### config.mk
export PLATFORM = ihp-sg13g2
export DESIGN_NAME = dct_transpose_flat
export DESIGN_NICKNAME = d
export VERILOG_FILES = /design/src/rtl/dct_pkg.sv /design/src/rtl/dct_transpose_if.sv /design/src/rtl/dct_tp_bank.sv /design/src/rtl/dct_transpose.sv /design/src/flat_wrapper.sv
export SDC_FILE = /design/constraint.sdc
export NUM_CORES = 2
export LEC_CHECK = 0
export CAP_MARGIN = 20
export CORE_UTILIZATION = 67
export DETAILED_ROUTE_END_ITERATION = 8
export DONT_BUFFER_PORTS = 1
export PLACE_DENSITY = 0.9
export RECOVER_POWER = 25
export REMOVE_ABC_BUFFERS = 1
export SLEW_MARGIN = 20
export SYNTH_ARGS = -nofsm -noshare
export SYNTH_HDL_FRONTEND = slang
export SYNTH_HIERARCHICAL = 1
export SYNTH_SLANG_ARGS = --single-unit
### constraint.sdc
create_clock -name clk -period 4.8 [get_ports clk]
set_input_delay 0.48 -clock clk [delete_from_list [all_inputs] [get_ports clk]]
set_output_delay 0.48 -clock clk [all_outputs]
set_load 0.005 [all_outputs]
### src/rtl/dct_pkg.sv
// Shared types for the 8x8 transpose buffer between the row and column DCT passes.
package dct_pkg;
  localparam int W     = 16;
  localparam int BLK   = 8;
  localparam int IDX_W = $clog2(BLK);

  typedef logic signed [W-1:0] coef_t;
  typedef coef_t [BLK-1:0]     vec_t;
  typedef logic [IDX_W-1:0]    idx_t;

  localparam idx_t LAST_IDX = idx_t'(BLK-1);
endpackage

### src/rtl/dct_transpose_if.sv
// Row stream in, column stream out, plus the sticky error flag.
interface dct_transpose_if;
  logic          in_valid;
  dct_pkg::vec_t in_data;
  logic          in_eob;
  logic          in_sob;
  logic          in_sof;
  logic          out_valid;
  dct_pkg::vec_t out_data;
  logic          out_eob;
  logic          out_sob;
  logic          out_sof;
  logic          out_err;

  modport master (output in_valid, in_data, in_eob, in_sob, in_sof,
                  input  out_valid, out_data, out_eob, out_sob, out_sof, out_err);
  modport slave  (input  in_valid, in_data, in_eob, in_sob, in_sof,
                  output out_valid, out_data, out_eob, out_sob, out_sof, out_err);
endinterface

### src/rtl/dct_tp_bank.sv
// One 8x8 coefficient bank: row-wide write, combinational column read.
module dct_tp_bank import dct_pkg::*; (
  input  logic clk,
  input  logic i_we,
  input  idx_t i_row,
  input  vec_t i_wdata,
  input  idx_t i_col,
  output vec_t o_col
);
  vec_t r_mem [BLK];

  always_ff @(posedge clk) begin
    if (i_we) r_mem[i_row] <= i_wdata;
  end

  for (genvar i = 0; i < BLK; i++) begin : g_col
    assign o_col[i] = r_mem[i][i_col];
  end
endmodule

### src/rtl/dct_transpose.sv
// Ping-pong 8x8 transpose: rows written into one bank while the other drains as columns.
module dct_transpose import dct_pkg::*; (
  input  logic           clk,
  input  logic           rst_n,
  dct_transpose_if.slave bus
);
  logic       r_wr_bank, r_rd_bank;
  idx_t       r_wr_row, r_rd_col;
  logic [1:0] r_full, r_sof_flag;
  logic       r_pend, r_pend_bank;
  logic       r_err;
  logic       r_out_valid, r_out_sob, r_out_sof, r_out_eob;
  vec_t       r_out_data;

  vec_t       w_col [2];
  logic [1:0] w_we, w_full_nxt;
  idx_t       w_row;
  logic       w_rd_go, w_rd_last, w_busy, w_free, w_ovf, w_early, w_wr, w_wr_last, w_resync;

  assign w_row     = bus.in_sob ? '0 : r_wr_row;
  assign w_rd_go   = r_full[r_rd_bank];
  assign w_rd_last = w_rd_go && (r_rd_col == LAST_IDX);
  // A completed block becomes readable one cycle after its last row (pending stage).
  assign w_busy    = r_full[r_wr_bank] | (r_pend & (r_pend_bank == r_wr_bank));
  // Bank draining its last column this cycle may take a new row 0 on the same edge.
  assign w_free    = w_rd_last && (r_rd_bank == r_wr_bank);
  assign w_ovf     = bus.in_valid && w_busy && !w_free;
  assign w_early   = bus.in_valid && !w_ovf && bus.in_eob && (w_row != LAST_IDX);
  assign w_wr      = bus.in_valid && !w_ovf && !w_early;
  assign w_wr_last = w_wr && (w_row == LAST_IDX);
  assign w_resync  = bus.in_valid && bus.in_sob && (r_wr_row != '0);
  assign w_we      = {w_wr & r_wr_bank, w_wr & ~r_wr_bank};

  for (genvar b = 0; b < 2; b++) begin : g_bank
    dct_tp_bank u_bank (
      .clk     (clk),
      .i_we    (w_we[b]),
      .i_row   (w_row),
      .i_wdata (bus.in_data),
      .i_col   (r_rd_col),
      .o_col   (w_col[b])
    );
  end

  always_comb begin
    w_full_nxt = r_full;
    if (w_rd_last) w_full_nxt[r_rd_bank] = 1'b0;
    if (r_pend)    w_full_nxt[r_pend_bank] = 1'b1;
  end

  always_ff @(posedge clk or negedge rst_n) begin
    if (!rst_n) begin
      r_wr_bank   <= 1'b0;
      r_wr_row    <= '0;
      r_sof_flag  <= '0;
      r_pend      <= 1'b0;
      r_pend_bank <= 1'b0;
      r_full      <= '0;
      r_err       <= 1'b0;
    end else begin
      r_full      <= w_full_nxt;
      r_pend      <= w_wr_last;
      r_pend_bank <= r_wr_bank;
      if (w_resync || w_ovf || w_early || (w_wr_last && !bus.in_eob)) r_err <= 1'b1;
      if (w_wr) begin
        if (w_row == '0) r_sof_flag[r_wr_bank] <= bus.in_sof;
        if (w_wr_last) begin
          r_wr_bank <= ~r_wr_bank;
          r_wr_row  <= '0;
        end else begin
          r_wr_row  <= w_row + 1'b1;
        end
      end else if (w_early) begin
        r_wr_row <= '0;
      end
    end
  end

  always_ff @(posedge clk or negedge rst_n) begin
    if (!rst_n) begin
      r_rd_bank   <= 1'b0;
      r_rd_col    <= '0;
      r_out_valid <= 1'b0;
      r_out_sob   <= 1'b0;
      r_out_sof   <= 1'b0;
      r_out_eob   <= 1'b0;
      r_out_data  <= '0;
    end else if (w_rd_go) begin
      r_out_valid <= 1'b1;
      r_out_data  <= w_col[r_rd_bank];
      r_out_sob   <= (r_rd_col == '0);
      r_out_sof   <= (r_rd_col == '0) && r_sof_flag[r_rd_bank];
      r_out_eob   <= w_rd_last;
      r_rd_col    <= r_rd_col + 1'b1;
      if (w_rd_last) r_rd_bank <= ~r_rd_bank;
    end else begin
      r_out_valid <= 1'b0;
      r_out_sob   <= 1'b0;
      r_out_sof   <= 1'b0;
      r_out_eob   <= 1'b0;
    end
  end

  assign bus.out_valid = r_out_valid;
  assign bus.out_data  = r_out_data;
  assign bus.out_sob   = r_out_sob;
  assign bus.out_sof   = r_out_sof;
  assign bus.out_eob   = r_out_eob;
  assign bus.out_err   = r_err;
endmodule

### src/flat_wrapper.sv
// flat-port wrapper written by rule: the top's interface ports become plain ports
module dct_transpose_flat import dct_pkg::*;
  (clk, rst_n, bus_in_valid, bus_in_data, bus_in_eob, bus_in_sob, bus_in_sof, bus_out_valid, bus_out_data, bus_out_eob, bus_out_sob, bus_out_sof, bus_out_err);
  dct_transpose_if bus_i ();
  input  logic clk;
  input  logic rst_n;
  input wire logic [$bits(bus_i.in_valid)-1:0] bus_in_valid;
  input wire logic [$bits(bus_i.in_data)-1:0] bus_in_data;
  input wire logic [$bits(bus_i.in_eob)-1:0] bus_in_eob;
  input wire logic [$bits(bus_i.in_sob)-1:0] bus_in_sob;
  input wire logic [$bits(bus_i.in_sof)-1:0] bus_in_sof;
  output wire logic [$bits(bus_i.out_valid)-1:0] bus_out_valid;
  output wire logic [$bits(bus_i.out_data)-1:0] bus_out_data;
  output wire logic [$bits(bus_i.out_eob)-1:0] bus_out_eob;
  output wire logic [$bits(bus_i.out_sob)-1:0] bus_out_sob;
  output wire logic [$bits(bus_i.out_sof)-1:0] bus_out_sof;
  output wire logic [$bits(bus_i.out_err)-1:0] bus_out_err;
  assign bus_i.in_valid = bus_in_valid;
  assign bus_i.in_data = bus_in_data;
  assign bus_i.in_eob = bus_in_eob;
  assign bus_i.in_sob = bus_in_sob;
  assign bus_i.in_sof = bus_in_sof;
  assign bus_out_valid = bus_i.out_valid;
  assign bus_out_data = bus_i.out_data;
  assign bus_out_eob = bus_i.out_eob;
  assign bus_out_sob = bus_i.out_sob;
  assign bus_out_sof = bus_i.out_sof;
  assign bus_out_err = bus_i.out_err;
  dct_transpose u_core (.clk(clk), .rst_n(rst_n), .bus(bus_i));
endmodule
======== Yosys cells after proc, flatten, opt, wreduce, memory -nomap -nowiden ========
Memory sizes are Yosys's and may differ from the RTL's.
Index checks and enable logic that the tools add are counted.
storage, ports and cells
  bits in registers ....................... 147
  RAM bits ................................ 2048
  memories ................................ 2
operators by class
  add/subtract/negate cells ............... 2
  magnitude comparators ................... 8
  eq/ne operators ......................... 5
  muxes and demuxes ....................... 62
  bitwise operators ....................... 10
  reduce and logical (&&, ||, !) cells .... 30
memories
  name                           words  bits a word  rd ports  clocked after Yosys merged registers in  wr ports  RTL line           source
  u_core.g_bank[0].u_bank.r_mem  8      128          8         0                                        1         dct_tp_bank.sv:10  vec_t r_mem [BLK];
  u_core.g_bank[1].u_bank.r_mem  8      128          8         0                                        1         dct_tp_bank.sv:10
operators by type and width
  operator               number
  $bmux W16 S3           16
  $mux W128              3
  $mux W16               16
  $mux W1                17
  $logic_and A1 B1 Y1    16
  $mux W3                4
  $add A3 B1 Y3 const B  2
  $eq A3 B3 Y1 const B   2
  $logic_not A3 Y1       2
  $lt A1 B2 Y1 const B   3
  $reduce_and A2 Y1      3
  $logic_not A1 Y1       4
  $lt A3 B4 Y1 const B   1
  $mux W2                2
  $and A1 B1 Y1          3
  $demux W1 S1           3
  $ge A1 B1 Y1 const B   3
  $logic_or A1 B1 Y1     3
  $ne A3 B3 Y1 const B   1
  $reduce_bool A3 Y1     1
  $and A2 B2 Y2          1
  $bwmux W2              1
  $eq A1 B1 Y1           2
  $ge A2 B2 Y1 const B   1
  other kinds (6)        7

======== Depth between registers and ports, before layout ========
  depth after elaboration ................. 15
  depth in mapped cells ................... 13
  depth with buffers taken out ............ 8

======== Modules after synthesis ========
The synthesis kept the hierarchy.
modules (own cells, without submodules)
  module         instances  cells each  area an instance (µm²)  sequential area each (µm²)
  dct_tp_bank    2          2768        87073.1                 50164.5
  dct_transpose  1          795         12898.5                 7201.4

======== Least setup slack after synthesis ========
OpenSTA, ideal clock, no wires.
  kind .................................... input to register
  start point ............................. input port bus_in_sob
  end point ............................... memory u_core/g_bank[1].u_bank/r_mem[6][100] in the netlist's numbering
  library setup time ...................... 0.122 ns
  data arrival time ....................... 1.794 ns
  data required time ...................... 4.678 ns
  path slack .............................. 2.884 ns
  stages .................................. 10
  buffers on the path ..................... 4
  path through ............................ buf_8 nor2b_1 a21oi_2 nor3_1 nand2b_2 nor2_1 buf_8 buf_16 buf_16 mux2_1
between the ends
  word-level cells in the longest chain between the ends .. 8
ends and longest elaborated chain
  what                           RTL line             source
  start, declared                flat_wrapper.sv:10   input wire logic [$bits(bus_i.in_sob)-1:0] bus_in_sob;
  $mux W3                        dct_transpose.sv:20  assign w_row = bus.in_sob ? '0 : r_wr_row;
  net u_core.w_row[2]            dct_transpose.sv:17  idx_t w_row;
  $ne A3 B3 Y1                   dct_transpose.sv:28  assign w_early = bus.in_valid && !w_ovf && bus.in_eob && (w_row != LAST_IDX);
  $logic_and A1 B1 Y1            dct_transpose.sv:28
  $logic_not A1 Y1               dct_transpose.sv:29  assign w_wr = bus.in_valid && !w_ovf && !w_early;
  $logic_and A1 B1 Y1            dct_transpose.sv:29
  $and A1 B1 Y1                  dct_transpose.sv:32  assign w_we = {w_wr & r_wr_bank, w_wr & ~r_wr_bank};
  net u_core.w_we[1]             dct_transpose.sv:16  logic [1:0] w_we, w_full_nxt;
  $mux W1                        dct_tp_bank.sv:13    if (i_we) r_mem[i_row] <= i_wdata;
  $mux W1 (not written as such)  dct_tp_bank.sv:13
  end, declared                  dct_tp_bank.sv:10
The timed path passes the listed nets, and every way through them passes these cells.

======== Final worst setup path ========
  start point ............................. register u_core.r_rd_col[1]
  end point ............................... memory u_core/g_bank[0].u_bank/r_mem[2][78] in the netlist's numbering
between the ends
  word-level cells in the longest chain between the ends .. 14
ends and longest elaborated chain
  what                              RTL line                                  source
  start, declared                   dct_transpose.sv:8                        idx_t r_wr_row, r_rd_col;
  start signal, assigned            dct_transpose.sv:94                       r_rd_col <= r_rd_col + 1'b1;
  $eq A3 B3 Y1 *                    dct_transpose.sv:22                       assign w_rd_last = w_rd_go && (r_rd_col == LAST_IDX);
  $logic_and A1 B1 Y1 *             dct_transpose.sv:22
  $logic_and A1 B1 Y1 *             dct_transpose.sv:26                       assign w_free = w_rd_last && (r_rd_bank == r_wr_bank);
  $logic_not A1 Y1 *                dct_transpose.sv:27                       assign w_ovf = bus.in_valid && w_busy && !w_free;
  $logic_and A1 B1 Y1 *             dct_transpose.sv:27
  $logic_not A1 Y1 *                dct_transpose.sv:28, dct_transpose.sv:29
  $logic_and A1 B1 Y1 *             dct_transpose.sv:28, dct_transpose.sv:29
  $logic_and A1 B1 Y1 (2 in a row)  dct_transpose.sv:28
  $logic_not A1 Y1                  dct_transpose.sv:29
  $logic_and A1 B1 Y1 *             dct_transpose.sv:29
  $and A1 B1 Y1 *                   dct_transpose.sv:32
  net u_core.w_we[0]                dct_transpose.sv:16
  $mux W1 *                         dct_tp_bank.sv:13
  $mux W1 (not written as such) *   dct_tp_bank.sv:13
  end, declared                     dct_tp_bank.sv:10
Mark *: on every way through the listed nets, which the timed path passes. The rest lies on a longest branch.

==> metrics.md <==
| Metric | Value |
|---|---|
| Outcome | complete, but fails checks |
| Violated checks | fanout limit |
| Fin util | 0.7644 |
| Ys flop type | dfrbpq_1 |
| Clock root buffer | buf_16 |
| Total routed wirelength | 350.6 mm |
| Tap Count | 0 |
| CP Capture Type | flip-flop |
| Share of post-route cells with drive strength above 1 | 0.05088 |
| Router iterations before antenna repair | 5 |
| Cell count after synthesis | 6331 |
| Fin cells | 8707 |
| Slew headroom | 0.4025 |
| Starting density of the core | 0.6742 |
| Vias per inst | 6.653 |
| Final Critical Period | 3.779 ns |
| XOR/XNOR share of the synthesized area | 0.0003104 |
| DR WL/cell | 40.27 um |
| All-Layer GR Usage | 0.1386 |
| Worst-Margin Slew | 1.498 ns |
| Netlist cell types | 34 |
| Slew Viols, Final | 0 |
| Final Hold Viols | 0 |
| Clk_skew | 0.01454 ns |
| Max-fanout violation count | 1 |
| Post-synthesis compound-gate area fraction | 0.01328 |
| Critical path data arrival time | 4.10 ns |
| IO buf count | 0 |
| Setup repair bufs after CTS | 0 |
| Critical path class | flip-flop to flip-flop |
| CP Launch Type | flip-flop |
| Core Area | 277400 sq um |
| Fmax | 0.2646 GHz |
| Largest family of logic cells by synthesized area | multiplexers |
| Metal3 WL post-DR | 149.9 mm |
| Metal2 Wirelength | 191.2 mm |
| Simple-Gate Fraction of Synth Area | 0.01458 |
| Clk buf depth | 4 |
| Mapped cell area | 187000 sq um |
| Die span in y | 563.4 um |
| Maximum VDD drop | 4303 uV |
| Post-synthesis mux area share | 0.3282 |
| Clock Sinks | 2195 |
| Sequential area share after synthesis | 0.5749 |
| Placed cell count | 8305 |
| First-pass GRT wire length | 519.3 mm |
| Synth Warn # | 6 |
| Placer Congestion | 0.4768 |
| Fill cells | 8878 |
| Number of DRC markers in iteration 0 | 3082 |
| # resized after CTS | 0 |
| Max-Cap Viols | 0 |
| Clock slew at reported path FFs | 0.02 ns |
| Row count | 139 |
| #FFs+latches synth | 2195 |
| RSZ-0062 raised after global routing | false |
| Clk Latency, worst-skew pair | 0.45 ns |
| DR WL Metal4 | 9.399 mm |
| DRC viols | 0 |
| H-Tree Depth | 6 |
| Cts hold-fix bufs | 0 |
| Grt total ovfl | 0 |
| Die ar. | 317400 sq um |
| Total power | 0.04795 W |
| CTS buffer count | 356 |
| CP Max Fanout | 8 |
| DP HPWL | 224.7 mm |
| Leakage power | 5895 nW |
| Power Dens Cells | 226.1 nW/um^2 |
| Layout Nets | 8797 |
| Largest net degree at the start of global routing | 148 |
| Via count | 57.93k |
| Total I/O pin count | 267 |
| Period Utilization, post-route | 0.7872 |
| Mean post-synth cell area | 29.54 sq um |
| Highest-count cells in the layout ignoring fill and taps | 2308 x mux2_1, 2195 x dfrbpq_1, 2048 x tiehi |
| Die X | 563.4 um |
| Antenna Nets Post-Route | 0 |
| Antenna cell count | 0 |
| Vias in the first global route | 62.20k |
| Most common cell after layout, fill and taps aside | mux2_1 |
| Worst EP required | 5.12 ns |
| Antenna violations before repair | 2 |
| Min-delay worst type | input port to flip-flop |
| CTS tree | done |
| Final setup violation count | 0 |
| Setup TNS | 0 ns |
| Synthesis-to-layout area growth | 13.38% |
logic make-up after synthesis:
| family | after synthesis |
|---|---|
| multiplexers | 2820 |
| flip-flops | 2195 |
| buffers and inverters | 713 |
| AND/OR/NAND/NOR | 326 |
| AO/OA/AOI/OAI | 271 |
| XOR/XNOR | 4 |
| other | 2 |
cells in the mapped netlist, types with 6 or more instances:
master | number | area, sq um
mux4_1 | 512 | 19510
dfrbpq_1 | 2195 | 107500
buf_2 | 80 | 725.8
inv_1 | 6 | 32.66
buf_4 | 41 | 595.1
nand2_1 | 9 | 65.32
mux2_1 | 2308 | 41880
buf_8 | 126 | 2972
buf_1 | 323 | 2344
and2_1 | 133 | 1207
buf_16 | 136 | 6169
nand2b_1 | 9 | 81.65
nor2_1 | 144 | 1045
a21oi_1 | 259 | 2350
flip-flops by register name, indices dropped and copies added (netlist names):
| signal | count |
|---|---|
| u_core/r_wr_bank | 1 |
| u_core/bus.out_data | 128 |
| u_core/r_pend | 1 |
| u_core/g_bank.u_bank/r_mem | 2048 |
| u_core/r_rd_bank | 1 |
| u_core/bus.out_sof | 1 |
| u_core/r_wr_row | 3 |
| u_core/r_rd_col | 3 |
| u_core/bus.out_err | 1 |
| u_core/bus.out_sob | 1 |
| u_core/r_full | 2 |
| u_core/bus.out_eob | 1 |
| u_core/r_pend_bank | 1 |
| u_core/r_sof_flag | 2 |
| u_core/bus.out_valid | 1 |
metrics by stage:
step / hold WS [ns] / setup slack, ns / instance area [sq um]
after floorplan: 0.2388 / -16.57 / 189100
after global placement: 0.2747 / 1.238 / 193900
after detailed placement: 0.2720 / 1.120 / 193900
after CTS: 0.005438 / 1.039 / 212100
after global routing: 0.01762 / 0.6801 / 212100
final: 0.1400 / 1.021 / 212100
where the power goes:
group          internal, W  total (W)  switching [W]
Sequential          0.0272     0.0279       0.000694
Clock               0.0122     0.0180        0.00580
Combinational      0.00132    0.00206       0.000737
worst max-delay path: stages (launching register included):
cell      delay [ns]
dfrbpq_1        0.28
and3_1          0.29
a21oi_1         0.14
o21ai_1         0.36
nand2_1         0.20
nor3_1          0.30
nand2b_2        0.14
nor2_1          1.13
buf_8           0.33
buf_1           0.25
mux2_1          0.23
layer usage:
layer / track usage / share of wire
Metal5: 0 / 0.00032
Metal4: 0.003735 / 0.027
Metal3: 0.2149 / 0.43
Metal2: 0.3479 / 0.55
layout make-up:
cell class	count	area, sq um	share of cell area
sequential	2195	107500	0.5071
multi-input combinational	3421	66640	0.3143
clock buffer	402	18230	0.08599
tie	2048	14860	0.07009
timing repair buffer	634	4754	0.02242
inverter	7	38.10	0.0001797
worst paths after layout:
path,start,endpoint,slack [ns],cells past startpoint
worst max-delay path,u_core/r_rd_col[1],u_core/g_bank[0].u_bank/r_mem[2][78],1.02,10
worst min-delay path,bus_in_valid,u_core/r_wr_row[2],0.14,2
worst max register to register,u_core/r_rd_col[1],u_core/g_bank[0].u_bank/r_mem[2][78],1.02,10
worst min register to register,u_core/r_wr_bank,u_core/r_pend_bank,0.30,0
max in group asynchronous,rst_n,u_core/bus.out_data[13],4.46,0
min in group asynchronous,rst_n,u_core/bus.out_data[99],0.16,0
No activity file was read; power rests on OpenSTA's default activity.
